File: config.mk
export PLATFORM = asap7
export DESIGN_NAME = arq_tx_sequencer
export DESIGN_NICKNAME = d
export VERILOG_FILES = /design/src/rtl/arq_pkg.sv /design/src/rtl/arq_timeout_timer.sv /design/src/rtl/arq_tx_sequencer.sv
export SDC_FILE = /design/constraint.sdc
export NUM_CORES = 1
export LEC_CHECK = 0
export ABC_AREA = 1
export BUFFER_PORTS_ARGS = -buffer_cell BUFx3_ASAP7_75t_R
export CORE_MARGIN = 1
export CORE_UTILIZATION = 55
export CORNER = TC
export DETAILED_ROUTE_END_ITERATION = 8
export GPL_ROUTABILITY_DRIVEN = 1
export PLACE_DENSITY = 0.82
export SLEW_MARGIN = 10
export SYNTH_ARGS = -nofsm -noshare
export SYNTH_HDL_FRONTEND = slang
export SYNTH_SLANG_ARGS = --single-unit
File: constraint.sdc
# times in ps, capacitances in fF
create_clock -name clk -period 380 [get_ports clk]
set_input_delay 0 -clock clk [delete_from_list [all_inputs] [get_ports clk]]
set_output_delay 0 -clock clk [all_outputs]
set_load 10 [all_outputs]
File: src/rtl/arq_pkg.sv
// Shared ARQ types and constants for the TX sequencer and the receiver side.
package arq_pkg;

  typedef enum logic [1:0] {
    ARQ_IDLE,
    ARQ_SEND,
    ARQ_WAIT
  } arq_state_t;

  localparam logic ARQ_ACK  = 1'b0;
  localparam logic ARQ_NACK = 1'b1;

  localparam int ARQ_STAT_W = 16;

endpackage

File: src/rtl/arq_timeout_timer.sv
// Saturating WAIT_ACK timer: flags expiry when the count reaches TIMEOUT-1.
module arq_timeout_timer #(
  parameter int TIMEOUT = 16
) (
  input  logic clk,
  input  logic rst_n,
  input  logic clear,
  input  logic run,
  output logic expired
);

  localparam int TW = (TIMEOUT > 2) ? $clog2(TIMEOUT) : 1;
  localparam logic [TW-1:0] LAST = TW'(TIMEOUT - 1);

  logic [TW-1:0] count_q, count_d;

  // Holds at LAST instead of wrapping, so a late exit never sees a stale low count.
  always_comb begin
    count_d = count_q;
    if (clear) begin
      count_d = '0;
    end else if (run && (count_q != LAST)) begin
      count_d = count_q + TW'(1);
    end
  end

  always_ff @(posedge clk) begin
    if (!rst_n) begin
      count_q <= '0;
    end else begin
      count_q <= count_d;
    end
  end

  assign expired = (count_q == LAST);

endmodule

File: src/rtl/arq_tx_sequencer.sv
// Stop-and-wait ARQ sequencer between the TX FIFO and the link/ack interface.
// Optional build macro ARQ_STATS_EN adds 16-bit saturating frame/retx/drop counters.
module arq_tx_sequencer
  import arq_pkg::*;
#(
  parameter int DATA_WIDTH = 4,
  parameter int TIMEOUT    = 16,
  parameter int MAX_RETRY  = 3,
  localparam int CW        = (MAX_RETRY > 0) ? $clog2(MAX_RETRY + 1) : 1
) (
  input  logic                  clk,
  input  logic                  rst_n,
  input  logic                  enable,
  input  logic                  fifo_empty,
  input  logic [DATA_WIDTH-1:0] fifo_rdata,
  output logic                  fifo_pop,
  output logic                  tx_valid,
  input  logic                  tx_ready,
  output logic [DATA_WIDTH-1:0] tx_data,
  output logic                  tx_seq,
  input  logic                  rx_ack_valid,
  input  logic                  rx_ack_nack,
  input  logic                  rx_ack_seq,
  output logic                  busy,
  output logic                  frame_done,
  output logic                  frame_drop,
  output logic [CW-1:0]         retry_cnt
`ifdef ARQ_STATS_EN
  ,
  output logic [ARQ_STAT_W-1:0] stat_frames,
  output logic [ARQ_STAT_W-1:0] stat_retx,
  output logic [ARQ_STAT_W-1:0] stat_drops
`endif
);

  localparam logic [CW-1:0] RETRY_MAX = CW'(MAX_RETRY);

  arq_state_t            state_q, state_d;
  logic                  seq_q, seq_d;
  logic [CW-1:0]         retry_q, retry_d;
  logic [DATA_WIDTH-1:0] frame_q, frame_d;
  logic                  done_q, done_d;
  logic                  drop_q, drop_d;
  logic                  pop_req;
  logic                  retx;
  logic                  resp_match;
  logic                  expired;

  arq_timeout_timer #(
    .TIMEOUT (TIMEOUT)
  ) u_timer (
    .clk     (clk),
    .rst_n   (rst_n),
    .clear   (state_q != ARQ_WAIT),
    .run     (state_q == ARQ_WAIT),
    .expired (expired)
  );

  assign resp_match = rx_ack_valid && (rx_ack_seq == seq_q);

  always_comb begin
    state_d = state_q;
    seq_d   = seq_q;
    retry_d = retry_q;
    frame_d = frame_q;
    done_d  = 1'b0;
    drop_d  = 1'b0;
    pop_req = 1'b0;
    retx    = 1'b0;
    unique case (state_q)
      ARQ_IDLE: begin
        if (enable && !fifo_empty) begin
          pop_req = 1'b1;
          frame_d = fifo_rdata;
          retry_d = '0;
          state_d = ARQ_SEND;
        end
      end
      ARQ_SEND: begin
        if (tx_ready) begin
          state_d = ARQ_WAIT;
        end
      end
      ARQ_WAIT: begin
        // A matching ACK beats a NACK or timeout landing on the same cycle.
        if (resp_match && (rx_ack_nack == ARQ_ACK)) begin
          done_d  = 1'b1;
          seq_d   = ~seq_q;
          state_d = ARQ_IDLE;
        end else if ((resp_match && (rx_ack_nack == ARQ_NACK)) || expired) begin
          if (retry_q < RETRY_MAX) begin
            retry_d = retry_q + CW'(1);
            retx    = 1'b1;
            state_d = ARQ_SEND;
          end else begin
            drop_d  = 1'b1;
            seq_d   = ~seq_q;
            state_d = ARQ_IDLE;
          end
        end
      end
      default: state_d = ARQ_IDLE;
    endcase
  end

  always_ff @(posedge clk) begin
    if (!rst_n) begin
      state_q <= ARQ_IDLE;
      seq_q   <= 1'b0;
      retry_q <= '0;
      frame_q <= '0;
      done_q  <= 1'b0;
      drop_q  <= 1'b0;
    end else begin
      state_q <= state_d;
      seq_q   <= seq_d;
      retry_q <= retry_d;
      frame_q <= frame_d;
      done_q  <= done_d;
      drop_q  <= drop_d;
    end
  end

  // Never advance the FIFO while reset is held: the word would be lost.
  assign fifo_pop   = pop_req && rst_n;
  assign tx_valid   = (state_q == ARQ_SEND);
  assign tx_data    = frame_q;
  assign tx_seq     = seq_q;
  assign busy       = (state_q != ARQ_IDLE);
  assign frame_done = done_q;
  assign frame_drop = drop_q;
  assign retry_cnt  = retry_q;

`ifdef ARQ_STATS_EN
  logic [ARQ_STAT_W-1:0] frames_q, retx_q, drops_q;

  function automatic logic [ARQ_STAT_W-1:0] sat_inc(input logic [ARQ_STAT_W-1:0] v);
    return (v == '1) ? v : v + ARQ_STAT_W'(1);
  endfunction

  always_ff @(posedge clk) begin
    if (!rst_n) begin
      frames_q <= '0;
      retx_q   <= '0;
      drops_q  <= '0;
    end else begin
      if (done_d) frames_q <= sat_inc(frames_q);
      if (retx)   retx_q   <= sat_inc(retx_q);
      if (drop_d) drops_q  <= sat_inc(drops_q);
    end
  end

  assign stat_frames = frames_q;
  assign stat_retx   = retx_q;
  assign stat_drops  = drops_q;
`endif

endmodule

== Word-level counts from Yosys, hierarchy flattened ==
Cells that the tools add are included.
Operators by class
  bitwise logic cells: 5
  reductions and logical operators: 19
  $add $sub $neg: 2
  multiplexer cells: 18
  eq/ne operators: 13
  order comparisons: 1
Operators by type and width (number)
  two-way mux 2 bit: 8
  != test 2 bit, second input constant: 6
  two-way mux 1 bit: 8
  logical AND 1 bit: 6
  one-hot mux 2 bit (3 select lines): 1
  AND reduction 3 bit: 2
  nonzero test 2 bit: 3
  inverter 1 bit: 5
  AND reduction 5 bit: 1
  adder 4 x 1 -> 4 bit, second input constant: 1
  equality test 4 bit, second input constant: 1
  != test 4 bit, second input constant: 1
  one-hot mux 2 bit (2 select lines): 1
  AND reduction 2 bit: 2
  OR reduction 4 bit: 1
  != test 3 bit, second input constant: 1
  adder 2 x 1 -> 2 bit, second input constant: 1
  equality test 2 x 1 -> 1 bit, second input constant: 1
  equality test 2 bit, second input constant: 1
  logical NOT 2 bit: 1
  < comparator 2 bit, second input constant: 1
  != test 2 x 1 -> 1 bit, second input constant: 1
  OR reduction 2 bit: 1
  equality test 1 bit: 1
  2 further kinds: 2
Word-level totals
  logic and storage cells: 65
  bits of input ports: 12
  flip-flop bits (word level): 15

== Logic depth before layout (Yosys ltp) ==
Gate-level depths: netlist (run 1).
  word-level depth: 7
  gate-level depth with buffers: 8
  depth with buffers taken out: 7

== Cells and area by module ==
From an unflattened synthesis (run 1), not the netlist that was laid out.
Unflattened totals
  cells, all modules: 114
  area total of the unflattened synthesis: 13.793 um2
By module, submodules not included
  arq_tx_sequencer: sequential area each 3.208 um2, cells an instance 87, times used 1, area an instance 10.381 um2
  arq_timeout_timer: sequential area each 1.166 um2, cells an instance 27, times used 1, area an instance 3.412 um2

== Worst setup path after synthesis (run 1) ==
OpenSTA, ideal clock, no wires.
  path kind: register -> register
  from: reg retry_q[0] (netlist: retry_cnt[0])
  to: reg state_q[0]
  stages on the path, launching flop included: 7
  required time: 359.8 ps
  arrival time: 213.8 ps
  period minus slack after synthesis: 234.0 ps
  path slack: 146.0 ps
  buffers on the path: 0
  cell sequence: DFFHQNx1 > INVx2 > NAND2x1 > AND2x2 > AOI21x1 > OA21x2 > NOR2x2
On the way
  cells in the longest elaborated chain, start to end: 5
RTL lines
  from (decl): line arq_tx_sequencer.sv:40  | logic [CW-1:0] retry_q, retry_d;
  from (signal assigned): line arq_tx_sequencer.sv:117  | retry_q <= retry_d;
  < comparator 2 bit: line arq_tx_sequencer.sv:91  | if (retry_q < RETRY_MAX) begin
  two-way mux 1 bit: line arq_tx_sequencer.sv:91
  two-way mux 2 bit: line arq_tx_sequencer.sv:90  | end else if ((resp_match && (rx_ack_nack == ARQ_NACK)) || expired) begin
  two-way mux 2 bit: line arq_tx_sequencer.sv:86  | if (resp_match && (rx_ack_nack == ARQ_ACK)) begin
  one-hot mux 2 bit (3 select lines): line arq_tx_sequencer.sv:70  | unique case (state_q)
  to (signal assigned): line arq_tx_sequencer.sv:115  | state_q <= state_d;
  to (decl): line arq_tx_sequencer.sv:38  | arq_state_t state_q, state_d;
Every way passes these cells. The select of a mux whose other input is x is not followed.
A chain may end at the register's enable or synchronous reset.

== Worst setup path in the final report (run 1) ==
  from: reg seq_q (netlist: tx_seq)
  to: reg state_q[0]
On the way
  cells in the longest elaborated chain, start to end: 6
RTL lines
  from (decl): line arq_tx_sequencer.sv:39  | logic seq_q, seq_d;
  from (signal assigned): line arq_tx_sequencer.sv:116  | seq_q <= seq_d;
  equality test 1 bit *: line arq_tx_sequencer.sv:59  | assign resp_match = rx_ack_valid && (rx_ack_seq == seq_q);
  logical AND 1 bit *: line arq_tx_sequencer.sv:59
  logical AND 1 bit: line arq_tx_sequencer.sv:90
  logical OR 1 bit: line arq_tx_sequencer.sv:90
  != test 3 bit (no source line)
  AND reduction 3 bit (no source line)
Every way passes the cells marked *; elsewhere a longest branch is shown, timed or not.

==> results of run 1 <==
==> per-layer routing <==
layer  part of all wire [%]  global-route usage [%]  vias to the layer above
M1                        -                       -                      412
M2                       35                    13.2                      508
M3                       50                    13.6                       46
M4                      7.9                    3.26                       19
M5                      5.4                    2.98                        0
M6                        0                       0                        0
M7                        0                       0                        -
==> critical path: stages (launching register included) <==
cell	delay (ps)
DFFHQNx1	79
XOR2x1	38
NAND3x1	36
AOI21x1	26
OA21x2	34
NOR2x2	9
==> final cells by class <==
type / count / share of cell area, %
multi-input combinational: 66 / 42.4
sequential: 15 / 25.4
timing repair buffer: 39 / 18.5
inverter: 23 / 6.27
tap: 34 / 5.76
clock buffer: 4 / 1.69
==> flip-flops by register name (all words and copies together), names as in the netlist <==
register / cells
tx_data: 4
retry_cnt: 2
state_q: 2
u_timer.count_q: 4
frame_done: 1
frame_drop: 1
tx_seq: 1
==> through the flow <==
step                      total power (W)  instance area, um^2  setup WS (ps)
after floorplan                 0.0000774                 13.0            146
after global placement          0.0000848                 15.7            149
after detailed placement        0.0000851                 15.7            146
after CTS                        0.000112                 17.2            149
after global routing             0.000115                 17.2            143
final                            0.000112                 17.2            148
==> power groups by stage <==
stage	logic [W]	registers (W)	clock network (W)
2_1_floorplan	0.0000248	0.0000525	0
3_3_place_gp	0.0000322	0.0000526	0
3_5_place_dp	0.0000324	0.0000527	0
4_1_cts	0.0000356	0.0000507	0.0000258
5_1_grt	0.0000371	0.0000508	0.0000272
6_report	0.0000358	0.0000506	0.0000257
==> repair_timing <==
item	4_1_cts	5_1_grt
hold buffers	16	0
endpoints found under the hold margin	10	0
resized for setup	0	0
==> placed cells by master (no fill, tap or decap), types with 2 or more instances in the layout <==
master and n:
OAI21x1 4, NAND2x1 10, INVx2 5, BUFx2 20
DFFHQNx1 15, OA21x2 12, AND3x1 3, AND2x2 4
NOR2x1 8, XNOR2x2 2, BUFx3 23, NAND2x2 2
INVx1 18, NAND3x1 5, AOI21x1 7, NOR3x1 2
==> logic make-up (layout without fill, tap and decap cells) <==
kind of cell | Yosys count | in the layout
xor gates and xnor gates | 3 | 3
buffers and inverters | 25 | 66
AOI/OAI and AO/OA | 24 | 24
DFF | 15 | 15
and+or+nand+nor | 39 | 39
==> final timing paths <==
check	endpoint	depth (start not counted)
max reg2reg	state_q[0]	5
min	frame_done	4
max	state_q[0]	5
min reg2reg	u_timer.count_q[3]	1
==> impl_metrics.csv, run 1 <==
group,metric,value,unit
floorplan,dieWidth,6.85,um
timing,tightest_slew,65.5,ps
yosys,ys_async_sr_fraction,0,%
worst_hold_path,hp-start,"rx_ack_nack",
critical_path,arrival,267,ps
yosys,synth_top_area_cell,"DFFHQNx1",
pwr,p_int,0.0000742,W
pwr,pwr-share-clk,22.9,%
finish,multi_input_area,7.29,um^2
yosys,ys_warn_count,1,
global_route,grt_pass1_vias,1015,
place,place_hpwl,184,um
clock_tree,clkTransAtPathRegs,27,ps
timing,report.final.slew_viol_count,0,
yosys,syn_inst,106,
finish,num-fill-cells,105,
timing,finalHoldViolations,0,
critical_path,r2r-start,"tx_seq",
global_route,grt_pass1_wl,418,um
yosys,synthAdderAreaFrac,0,%
drt,routed_wl,240,um
place,placedCellCount,161,
floorplan,die_h,6.85,um
yosys,ys.flop_type,"DFFHQNx1",
finish,layoutNonFillerInstCount,181,
finish,drive_gt1_share,47.6,%
yosys,yosys.area_share.xor_xnor,3.82,%
yosys,synthTopCellsByArea,"DFFHQNx1, OA21x2, NAND2x1, AOI21x1, NAND3x1",
drt,wl_m3,121,um
clock_tree,postCtsSetupRepairBufs,0,
floorplan,rows,17,
yosys,synth_nets,118,
timing,layout_worst_path_cycle_share,61.1,%
pwr,power_density,6520,nW/um^2
critical_path,r2r_setup_slack,148,ps
timing,rsz0062_at_grt,"no",
drt,drc,0,
yosys,synth_comb_area_leader,"simple AND/OR/NAND/NOR gates",
drt,dr.pass1.iters,2,
pwr,p_seq_share,45.1,%
finish,seqCellArea,4.37,um^2
finish,nNetsFinal,160,
place,numPortBuffers,23,
clock_tree,cts_tree,"done",
drt,wl_m2,85,um
clock_tree,h-tree-depth,1,
yosys,synth_area,13.0,um^2
finish,diodes,0,
critical_path,path_max_fanout,5,
global_route,overflow,0,
timing,fin_crit,232,ps
floorplan,ioPinCount,24,
timing,setup-violations-final,0,
critical_path,required,414,ps
drt,detail-route-antenna-nets,0,
yosys,synth-simple-area-share,32.4,%
pwr,p_switching,0.0000379,W
yosys,synth_most_common_cell,"INVx1",
pwr,p_sw_share,33.8,%
floorplan,initial_core_util,58.8,%
timing,relSlewSlack,79.5,%
yosys,synth.distinct_cells,23,
timing,setup-tns-final,0,ps
timing,whs,4.45,ps
global_route,grtUsageTotal,6.75,%
drt,drt_iter0_markers,28,
floorplan,core_area,22.1,um^2
yosys,yosys-top-cells-count,"INVx1, DFFHQNx1, OA21x2",
clock_tree,clk_path_buf_depth,2,
timing,fmax,4310,MHz
floorplan,die_area,47.0,um^2
yosys,synth-seq-area-share,33.7,%
pwr,cellLeakagePower,15.6,nW
yosys,synth_top_area_share,33.7,%
run_status,status,"finished clean",
clock_tree,cts_buffers,3,
run,cap_violations,0,
pwr,ir_worst_vdd,2360,uV
critical_path,critPathLaunchType,"flip-flop",
clock_tree,cts.sinks,15,
global_route,grt_max_degree,10,
critical_path,crit_path_start,"tx_seq",
finish,syn2layout_area_growth,32.7,%
critical_path,critPathKind,"flip-flop to flip-flop",
clock_tree,clk_latency,43,ps
pwr,combPwrFrac,31.9,%
drt,viasPerCell,5.44,
worst_hold_path,hold_class,"input pin to flip-flop",
critical_path,endpoint_kind,"flip-flop",
drt,dr_total_vias,985,
timing,fin_skew,2.86,ps
place,place.gp.congestion,0.481,
yosys,synth_compound_area_share,20.0,%
yosys,synth_area_per_cell,0.122,um^2
drt,wl_per_cell,1.33,um
yosys,ys_ff_latch,15,
drt,m4WireLength,19,um
finish,fin_util,78.0,%
clock_tree,clock-root-buffer,"BUFx2",
No activity file was read; power rests on OpenSTA's default activity.
==> run 2: changes to the inputs <==
--- a/config.mk
+++ b/config.mk
@@ -5,14 +5,14 @@
 export SDC_FILE = /design/constraint.sdc
 export NUM_CORES = 1
 export LEC_CHECK = 0
-export ABC_AREA = 1
+export ABC_AREA = 0
 export BUFFER_PORTS_ARGS = -buffer_cell BUFx3_ASAP7_75t_R
 export CORE_MARGIN = 1
-export CORE_UTILIZATION = 55
+export CORE_UTILIZATION = 51
 export CORNER = TC
 export DETAILED_ROUTE_END_ITERATION = 8
 export GPL_ROUTABILITY_DRIVEN = 1
-export PLACE_DENSITY = 0.82
+export PLACE_DENSITY = 0.78
 export SLEW_MARGIN = 10
 export SYNTH_ARGS = -nofsm -noshare
 export SYNTH_HDL_FRONTEND = slang
==> constraint.sdc (replaced) <==
# times in ps, capacitances in fF
create_clock -name clk -period 220 [get_ports clk]
set_input_delay 0 -clock clk [delete_from_list [all_inputs] [get_ports clk]]
set_output_delay 0 -clock clk [all_outputs]
set_load 10 [all_outputs]
==> impl_metrics.csv, run 2 <==
group,metric,value,unit
run_status,status,"complete, but fails checks",
run,cap_violations,0,
finish,diodes,0,
global_route,grt.m2_usage,12.6,%
yosys,ys_async_sr_fraction,0,%
floorplan,ioPinCount,24,
critical_path,r2r_setup_slack,-8,ps
global_route,grtUsageTotal,6.33,%
drt,m4WireLength,18,um
finish,final_common_cell,"BUFx3",
yosys,synth-simple-area-share,27.2,%
global_route,grt_pass1_vias,986,
drt,detail-route-antenna-nets,0,
drt,wl_per_cell,1.24,um
timing,setup-violations-final,3,
finish,num-fill-cells,106,
drt,wl_m2,85,um
worst_hold_path,min_to,"tx_data[3]",
global_route,grt_max_degree,11,
finish,fin_area,17.3,um^2
critical_path,r2r-start,"tx_seq",
finish,layout_common_cells,"BUFx3, INVx1, BUFx2",
critical_path,critPathKind,"flip-flop to flip-flop",
clock_tree,clkTransAtPathRegs,28,ps
yosys,synthTopCellsByArea,"DFFHQNx1, INVx1, OA211x2, NAND2x1, AND2x2",
place,place.gp.congestion,0.486,
floorplan,die_h,6.71,um
drt,wl_m3,112,um
drt,drt_iter0_markers,15,
worst_hold_path,hold_class,"input pin to flip-flop",
yosys,synth.distinct_cells,27,
pwr,cellLeakagePower,18.3,nW
pwr,total_power,0.000210,W
yosys,synth_area,11.3,um^2
finish,multi_input_area,5.86,um^2
timing,fin_crit,228,ps
yosys,ys_warn_count,1,
yosys,synth_top_area_cell,"DFFHQNx1",
global_route,grt_use_m4,2.43,%
yosys,ys.flop_type,"DFFHQNx1",
yosys,syn_inst,90,
timing,finalHoldViolations,0,
timing,report.final.slew_viol_count,0,
yosys,synth_compound_area_share,19.7,%
yosys,ys_ff_latch,15,
floorplan,dieWidth,6.71,um
yosys,synth_top_area_share,38.7,%
global_route,overflow,0,
clock_tree,clk_latency,43,ps
floorplan,core_area,21.3,um^2
clock_tree,cts_buffers,3,
floorplan,die_area,45.0,um^2
timing,fmax,4380,MHz
worst_hold_path,min_path_cells,3,
floorplan,initial_core_util,53.0,%
finish,nNetsFinal,161,
drt,dr_total_vias,979,
yosys,yosys-top-cells-count,"INVx1, DFFHQNx1, NAND2x1",
drt,dr.pass1.iters,3,
global_route,grt_busiest_layer,"M3",
yosys,yosys.area_share.xor_xnor,4.39,%
finish,drive_gt1_share,55.4,%
clock_tree,clock-root-buffer,"BUFx2",
drt,viasPerCell,5.38,
yosys,synth-seq-area-share,38.7,%
clock_tree,cts.sinks,15,
timing,relSlewSlack,88.5,%
yosys,synth_comb_area_leader,"simple AND/OR/NAND/NOR gates",
drt,drc,0,
place,post-place-ws,-20.1,ps
critical_path,required,251,ps
yosys,synth_area_per_cell,0.126,um^2
finish,seqCellArea,4.37,um^2
finish,syn2layout_area_growth,53.2,%
global_route,grt_pass1_wl,365,um
drt,routed_wl,226,um
global_route,grt_util_m3,13.4,%
critical_path,critPathLaunchType,"flip-flop",
pwr,ir_worst_vdd,4990,uV
pwr,power_density,12100,nW/um^2
yosys,synthAdderAreaFrac,0,%
timing,tightest_slew,36.8,ps
critical_path,rr_worst_depth,5,
critical_path,arrival,259,ps
timing,setup_ws,-8.08,ps
run_status,violations,"negative setup slack",
place,place_area,15.1,um^2
timing,whs,1.18,ps
place,place_hpwl,165,um
clock_tree,clk_path_buf_depth,2,
critical_path,r2r_end,"retry_cnt[1]",
floorplan,rows,17,
critical_path,path_max_fanout,4,
clock_tree,h-tree-depth,1,
timing,setup-tns-final,-10.8,ps
worst_hold_path,hp-start,"fifo_rdata[3]",
timing,fin_skew,4.24,ps
yosys,synth_nets,102,
place,numPortBuffers,23,
timing,rsz0062_at_grt,"yes",
clock_tree,cts_tree,"done",
timing,layout_worst_path_cycle_share,104,%
yosys,synth_most_common_cell,"INVx1",
critical_path,endpoint_kind,"flip-flop",
[run 2: cell types whose count changed after synthesis, sizes merged, moves of 5 or more]
| cell | delta |
|---|---|
| NAND2 | -5 |
| NAND3 | -5 |
| NOR2 | -7 |
| OA21 | -9 |
| OA211 | +5 |
[run 2: report_power, final]
part | switching (W) | total [W] | leakage [nW] | internal [W]
Clock | 0.0000254 | 0.0000439 | 0.273 | 0.0000185
Combinational | 0.0000399 | 0.0000770 | 14.7 | 0.0000371
Sequential | 0.00000304 | 0.0000890 | 3.31 | 0.0000860
Total | 0.0000683 | 0.000210 | 18.3 | 0.000142
[run 2: metrics by stage]
stage / cells / util, %
floorplan: 90 / -
global placement: 158 / 71.1
detailed placement: 158 / 71.1
CTS: 178 / 78.7
global route: 182 / 81.2
finish: 182 / 81.2
[run 2: worst max path at each step]
stage / endpoint / slack, ps / cells past startpoint / startpoint
after floorplan: retry_cnt[1] / -42 / 6 / state_q[0]
after global routing: retry_cnt[1] / -11 / 5 / tx_seq
after detailed placement: retry_cnt[1] / -20 / 5 / u_timer.count_q[1]
final: retry_cnt[1] / -8 / 5 / tx_seq
after global placement: retry_cnt[1] / -16 / 5 / u_timer.count_q[1]
after CTS: retry_cnt[1] / -6 / 5 / tx_seq
[run 2: cell type report]
cell class | count | share of cell area, %
inverter | 19 | 4.80
multi-input combinational | 54 | 33.9
clock buffer | 4 | 1.68
tap | 34 | 5.73
sequential | 15 | 25.3
timing repair buffer | 56 | 28.6
[run 2: repair_timing]
action                                  in CTS  in global routing
hold buffers                                12                  1
gates resized for setup                      3                  5
endpoints found under the setup margin       4                  5
setup buffers                                4                  3
hold endpoints to repair                     8                  1
pin swaps                                    5                  3
[run 2: per-layer routing]
layer	vias up	part of all wire (%)
M6	0	0
M7	-	0
M2	496	38
M4	15	8.0
M5	0	4.4
M3	51	50
M1	417	-
[run 2: critical path, stage by stage (launching register included)]
cell and delay [ps]:
DFFHQNx1 60, XNOR2x2 35, OA31x2 27, OA21x2 27
AND5x1 43, AO221x2 23
[run 2: cells by family after synthesis]
family,Yosys count
AOI/OAI and AO/OA,19
xor gates and xnor gates,3
buffers and inverters,21
DFF,15
and+or+nand+nor,32
==> run 3: changes to the inputs <==
--- a/config.mk
+++ b/config.mk
@@ -8,11 +8,10 @@
 export ABC_AREA = 0
 export BUFFER_PORTS_ARGS = -buffer_cell BUFx3_ASAP7_75t_R
 export CORE_MARGIN = 1
-export CORE_UTILIZATION = 51
+export CORE_UTILIZATION = 40
 export CORNER = TC
 export DETAILED_ROUTE_END_ITERATION = 8
 export GPL_ROUTABILITY_DRIVEN = 1
-export PLACE_DENSITY = 0.78
 export SLEW_MARGIN = 10
 export SYNTH_ARGS = -nofsm -noshare
 export SYNTH_HDL_FRONTEND = slang
==> impl_metrics.csv, run 3 (synthesized netlist as in run 2, its figures left out) <==
group,metric,value,unit
timing,fmax,4460,MHz
finish,final_common_cell,"BUFx3",
finish,nNetsFinal,162,
pwr,power_density,12000,nW/um^2
critical_path,crit_path_cell_trace,"XNOR2x2 > OA31x2 > OA21x2 > AND5x1 > AO221x2",
floorplan,ioPinCount,24,
worst_hold_path,hold_class,"input pin to flip-flop",
global_route,grt_pass1_wl,364,um
finish,layout_common_cells,"BUFx3, INVx1, BUFx2",
global_route,grtUsageTotal,5.33,%
finish,drive_gt1_share,57.0,%
finish,syn2layout_area_growth,54.3,%
clock_tree,cts_tree,"done",
finish,diodes,0,
critical_path,path_max_fanout,4,
place,place_hpwl,163,um
drt,wl_per_cell,1.11,um
floorplan,core_area,26.9,um^2
drt,viasPerCell,5.01,
global_route,overflow,0,
critical_path,endpoint_kind,"flip-flop",
clock_tree,clkTransAtPathRegs,28,ps
pwr,p_int,0.000141,W
critical_path,max_stage_delay,59,ps
clock_tree,clk_latency,43,ps
timing,layout_worst_path_cycle_share,102,%
floorplan,die_area,53.5,um^2
floorplan,initial_core_util,42.1,%
clock_tree,cts_buffers,3,
pwr,p_sw_share,32.3,%
drt,drc,0,
pwr,cellLeakagePower,18.0,nW
run_status,status,"complete, but fails checks",
drt,top_layer_used,"M5",
timing,report.final.slew_viol_count,0,
run_status,violations,"negative setup slack",
timing,tightest_slew,37.1,ps
global_route,grt_pass1_vias,964,
finish,fin_util,64.9,%
pwr,combPwrFrac,36.6,%
drt,dr_total_vias,937,
clock_tree,cts.sinks,15,
drt,routed_wl,207,um
timing,fin_crit,224,ps
clock_tree,clk_path_buf_depth,2,
place,numPortBuffers,23,
drt,dr.pass1.iters,2,
pwr,p_seq_share,42.6,%
critical_path,critPathKind,"flip-flop to flip-flop",
critical_path,critPathLaunchType,"flip-flop",
critical_path,cp_slowest_cell,"DFFHQNx1",
place,place.gp.congestion,0.488,
timing,finalHoldViolations,0,
run,cap_violations,0,
timing,rsz0062_at_grt,"yes",
critical_path,arrival,255,ps
timing,setup-violations-final,1,
pwr,p_switching,0.0000675,W
timing,fin_skew,4.04,ps
drt,wl_m2,86,um
clock_tree,clock-root-buffer,"BUFx2",
global_route,grt_max_degree,11,
critical_path,required,250,ps
drt,detail-route-antenna-nets,0,
drt,m4WireLength,16,um
timing,setup_ws,-4.28,ps
pwr,pwr-share-clk,20.8,%
floorplan,rows,19,
timing,relSlewSlack,88.4,%
drt,wl_m3,94,um
clock_tree,h-tree-depth,1,
finish,num-fill-cells,160,
floorplan,dieWidth,7.31,um
pwr,ir_worst_vdd,4520,uV
pwr,total_power,0.000209,W
drt,drt_iter0_markers,9,
floorplan,die_h,7.31,um
## run 3: cell count changes in the layout (fill, tap and decap cells not counted), sizes merged
cell	previous run	this run
BUF	60	61
## run 3: path summary, 6_finish.rpt
| kind | from | end | slack [ps] | depth (start not counted) |
|---|---|---|---|---|
| worst min-delay path | fifo_rdata[0] | tx_data[0] | 2 | 3 |
| worst max register to register | tx_seq | retry_cnt[1] | -4 | 5 |
| worst min register to register | u_timer.count_q[3] | u_timer.count_q[3] | 69 | 2 |
| worst max-delay path | tx_seq | retry_cnt[1] | -4 | 5 |
## run 3: per-layer routing
metal | up-vias | track usage, %
M1 | 419 | -
M2 | 469 | 11.0
M3 | 36 | 10.4
M4 | 13 | 2.52
M5 | 0 | 2.16
M6 | 0 | 0
M7 | - | 0
## run 3: cell type report
class / count / area (um^2) / share of cell area (%)
tap: 38 / 1.11 / 6.35
inverter: 19 / 0.846 / 4.85
sequential: 15 / 4.37 / 25.1
clock buffer: 4 / 0.292 / 1.67
timing repair buffer: 57 / 4.96 / 28.4
multi-input combinational: 54 / 5.86 / 33.6
## run 3: repair_timing
item / 4_1_cts / 5_1_grt
endpoints found under the setup margin: 2 / 5
setup buffers: 3 / 3
gates cloned: 0 / 0
pin swaps: 5 / 1
hold endpoints to repair: 8 / 2
gates resized for setup: 4 / 3
hold buffers: 12 / 2
## run 3: metrics by stage
stage | cell area, um^2 | hold WS (ps) | TNS, ps | worst slack (ps) | instances
2_1_floorplan | 11.3 | 2.05 | -79.2 | -41.6 | 90
3_3_place_gp | 15.4 | 22.7 | -4.00 | -4.00 | 163
3_5_place_dp | 15.4 | 22.3 | -6.98 | -6.98 | 163
4_1_cts | 17.0 | 0.677 | -4.57 | -4.57 | 182
5_1_grt | 17.4 | 0.114 | -13.4 | -8.49 | 187
6_report | 17.4 | 1.51 | -4.28 | -4.28 | 187
## run 3: power by group through the flow
| stage | logic (W) | registers [W] | clock network [W] |
|---|---|---|---|
| global route | 0.0000795 | 0.0000892 | 0.0000466 |
| CTS | 0.0000726 | 0.0000890 | 0.0000442 |
| detailed placement | 0.0000643 | 0.0000930 | 0 |
| finish | 0.0000764 | 0.0000890 | 0.0000436 |
| global placement | 0.0000644 | 0.0000929 | 0 |
| floorplan | 0.0000439 | 0.0000935 | 0 |
## run 3: worst max-delay path: cells and delay by family, from the launching register on
kind	cells	cell delay, ps
AO/OA/AOI/OAI	3	76
XOR/XNOR	1	35
flip-flops	1	59
AND/OR/NAND/NOR	1	42
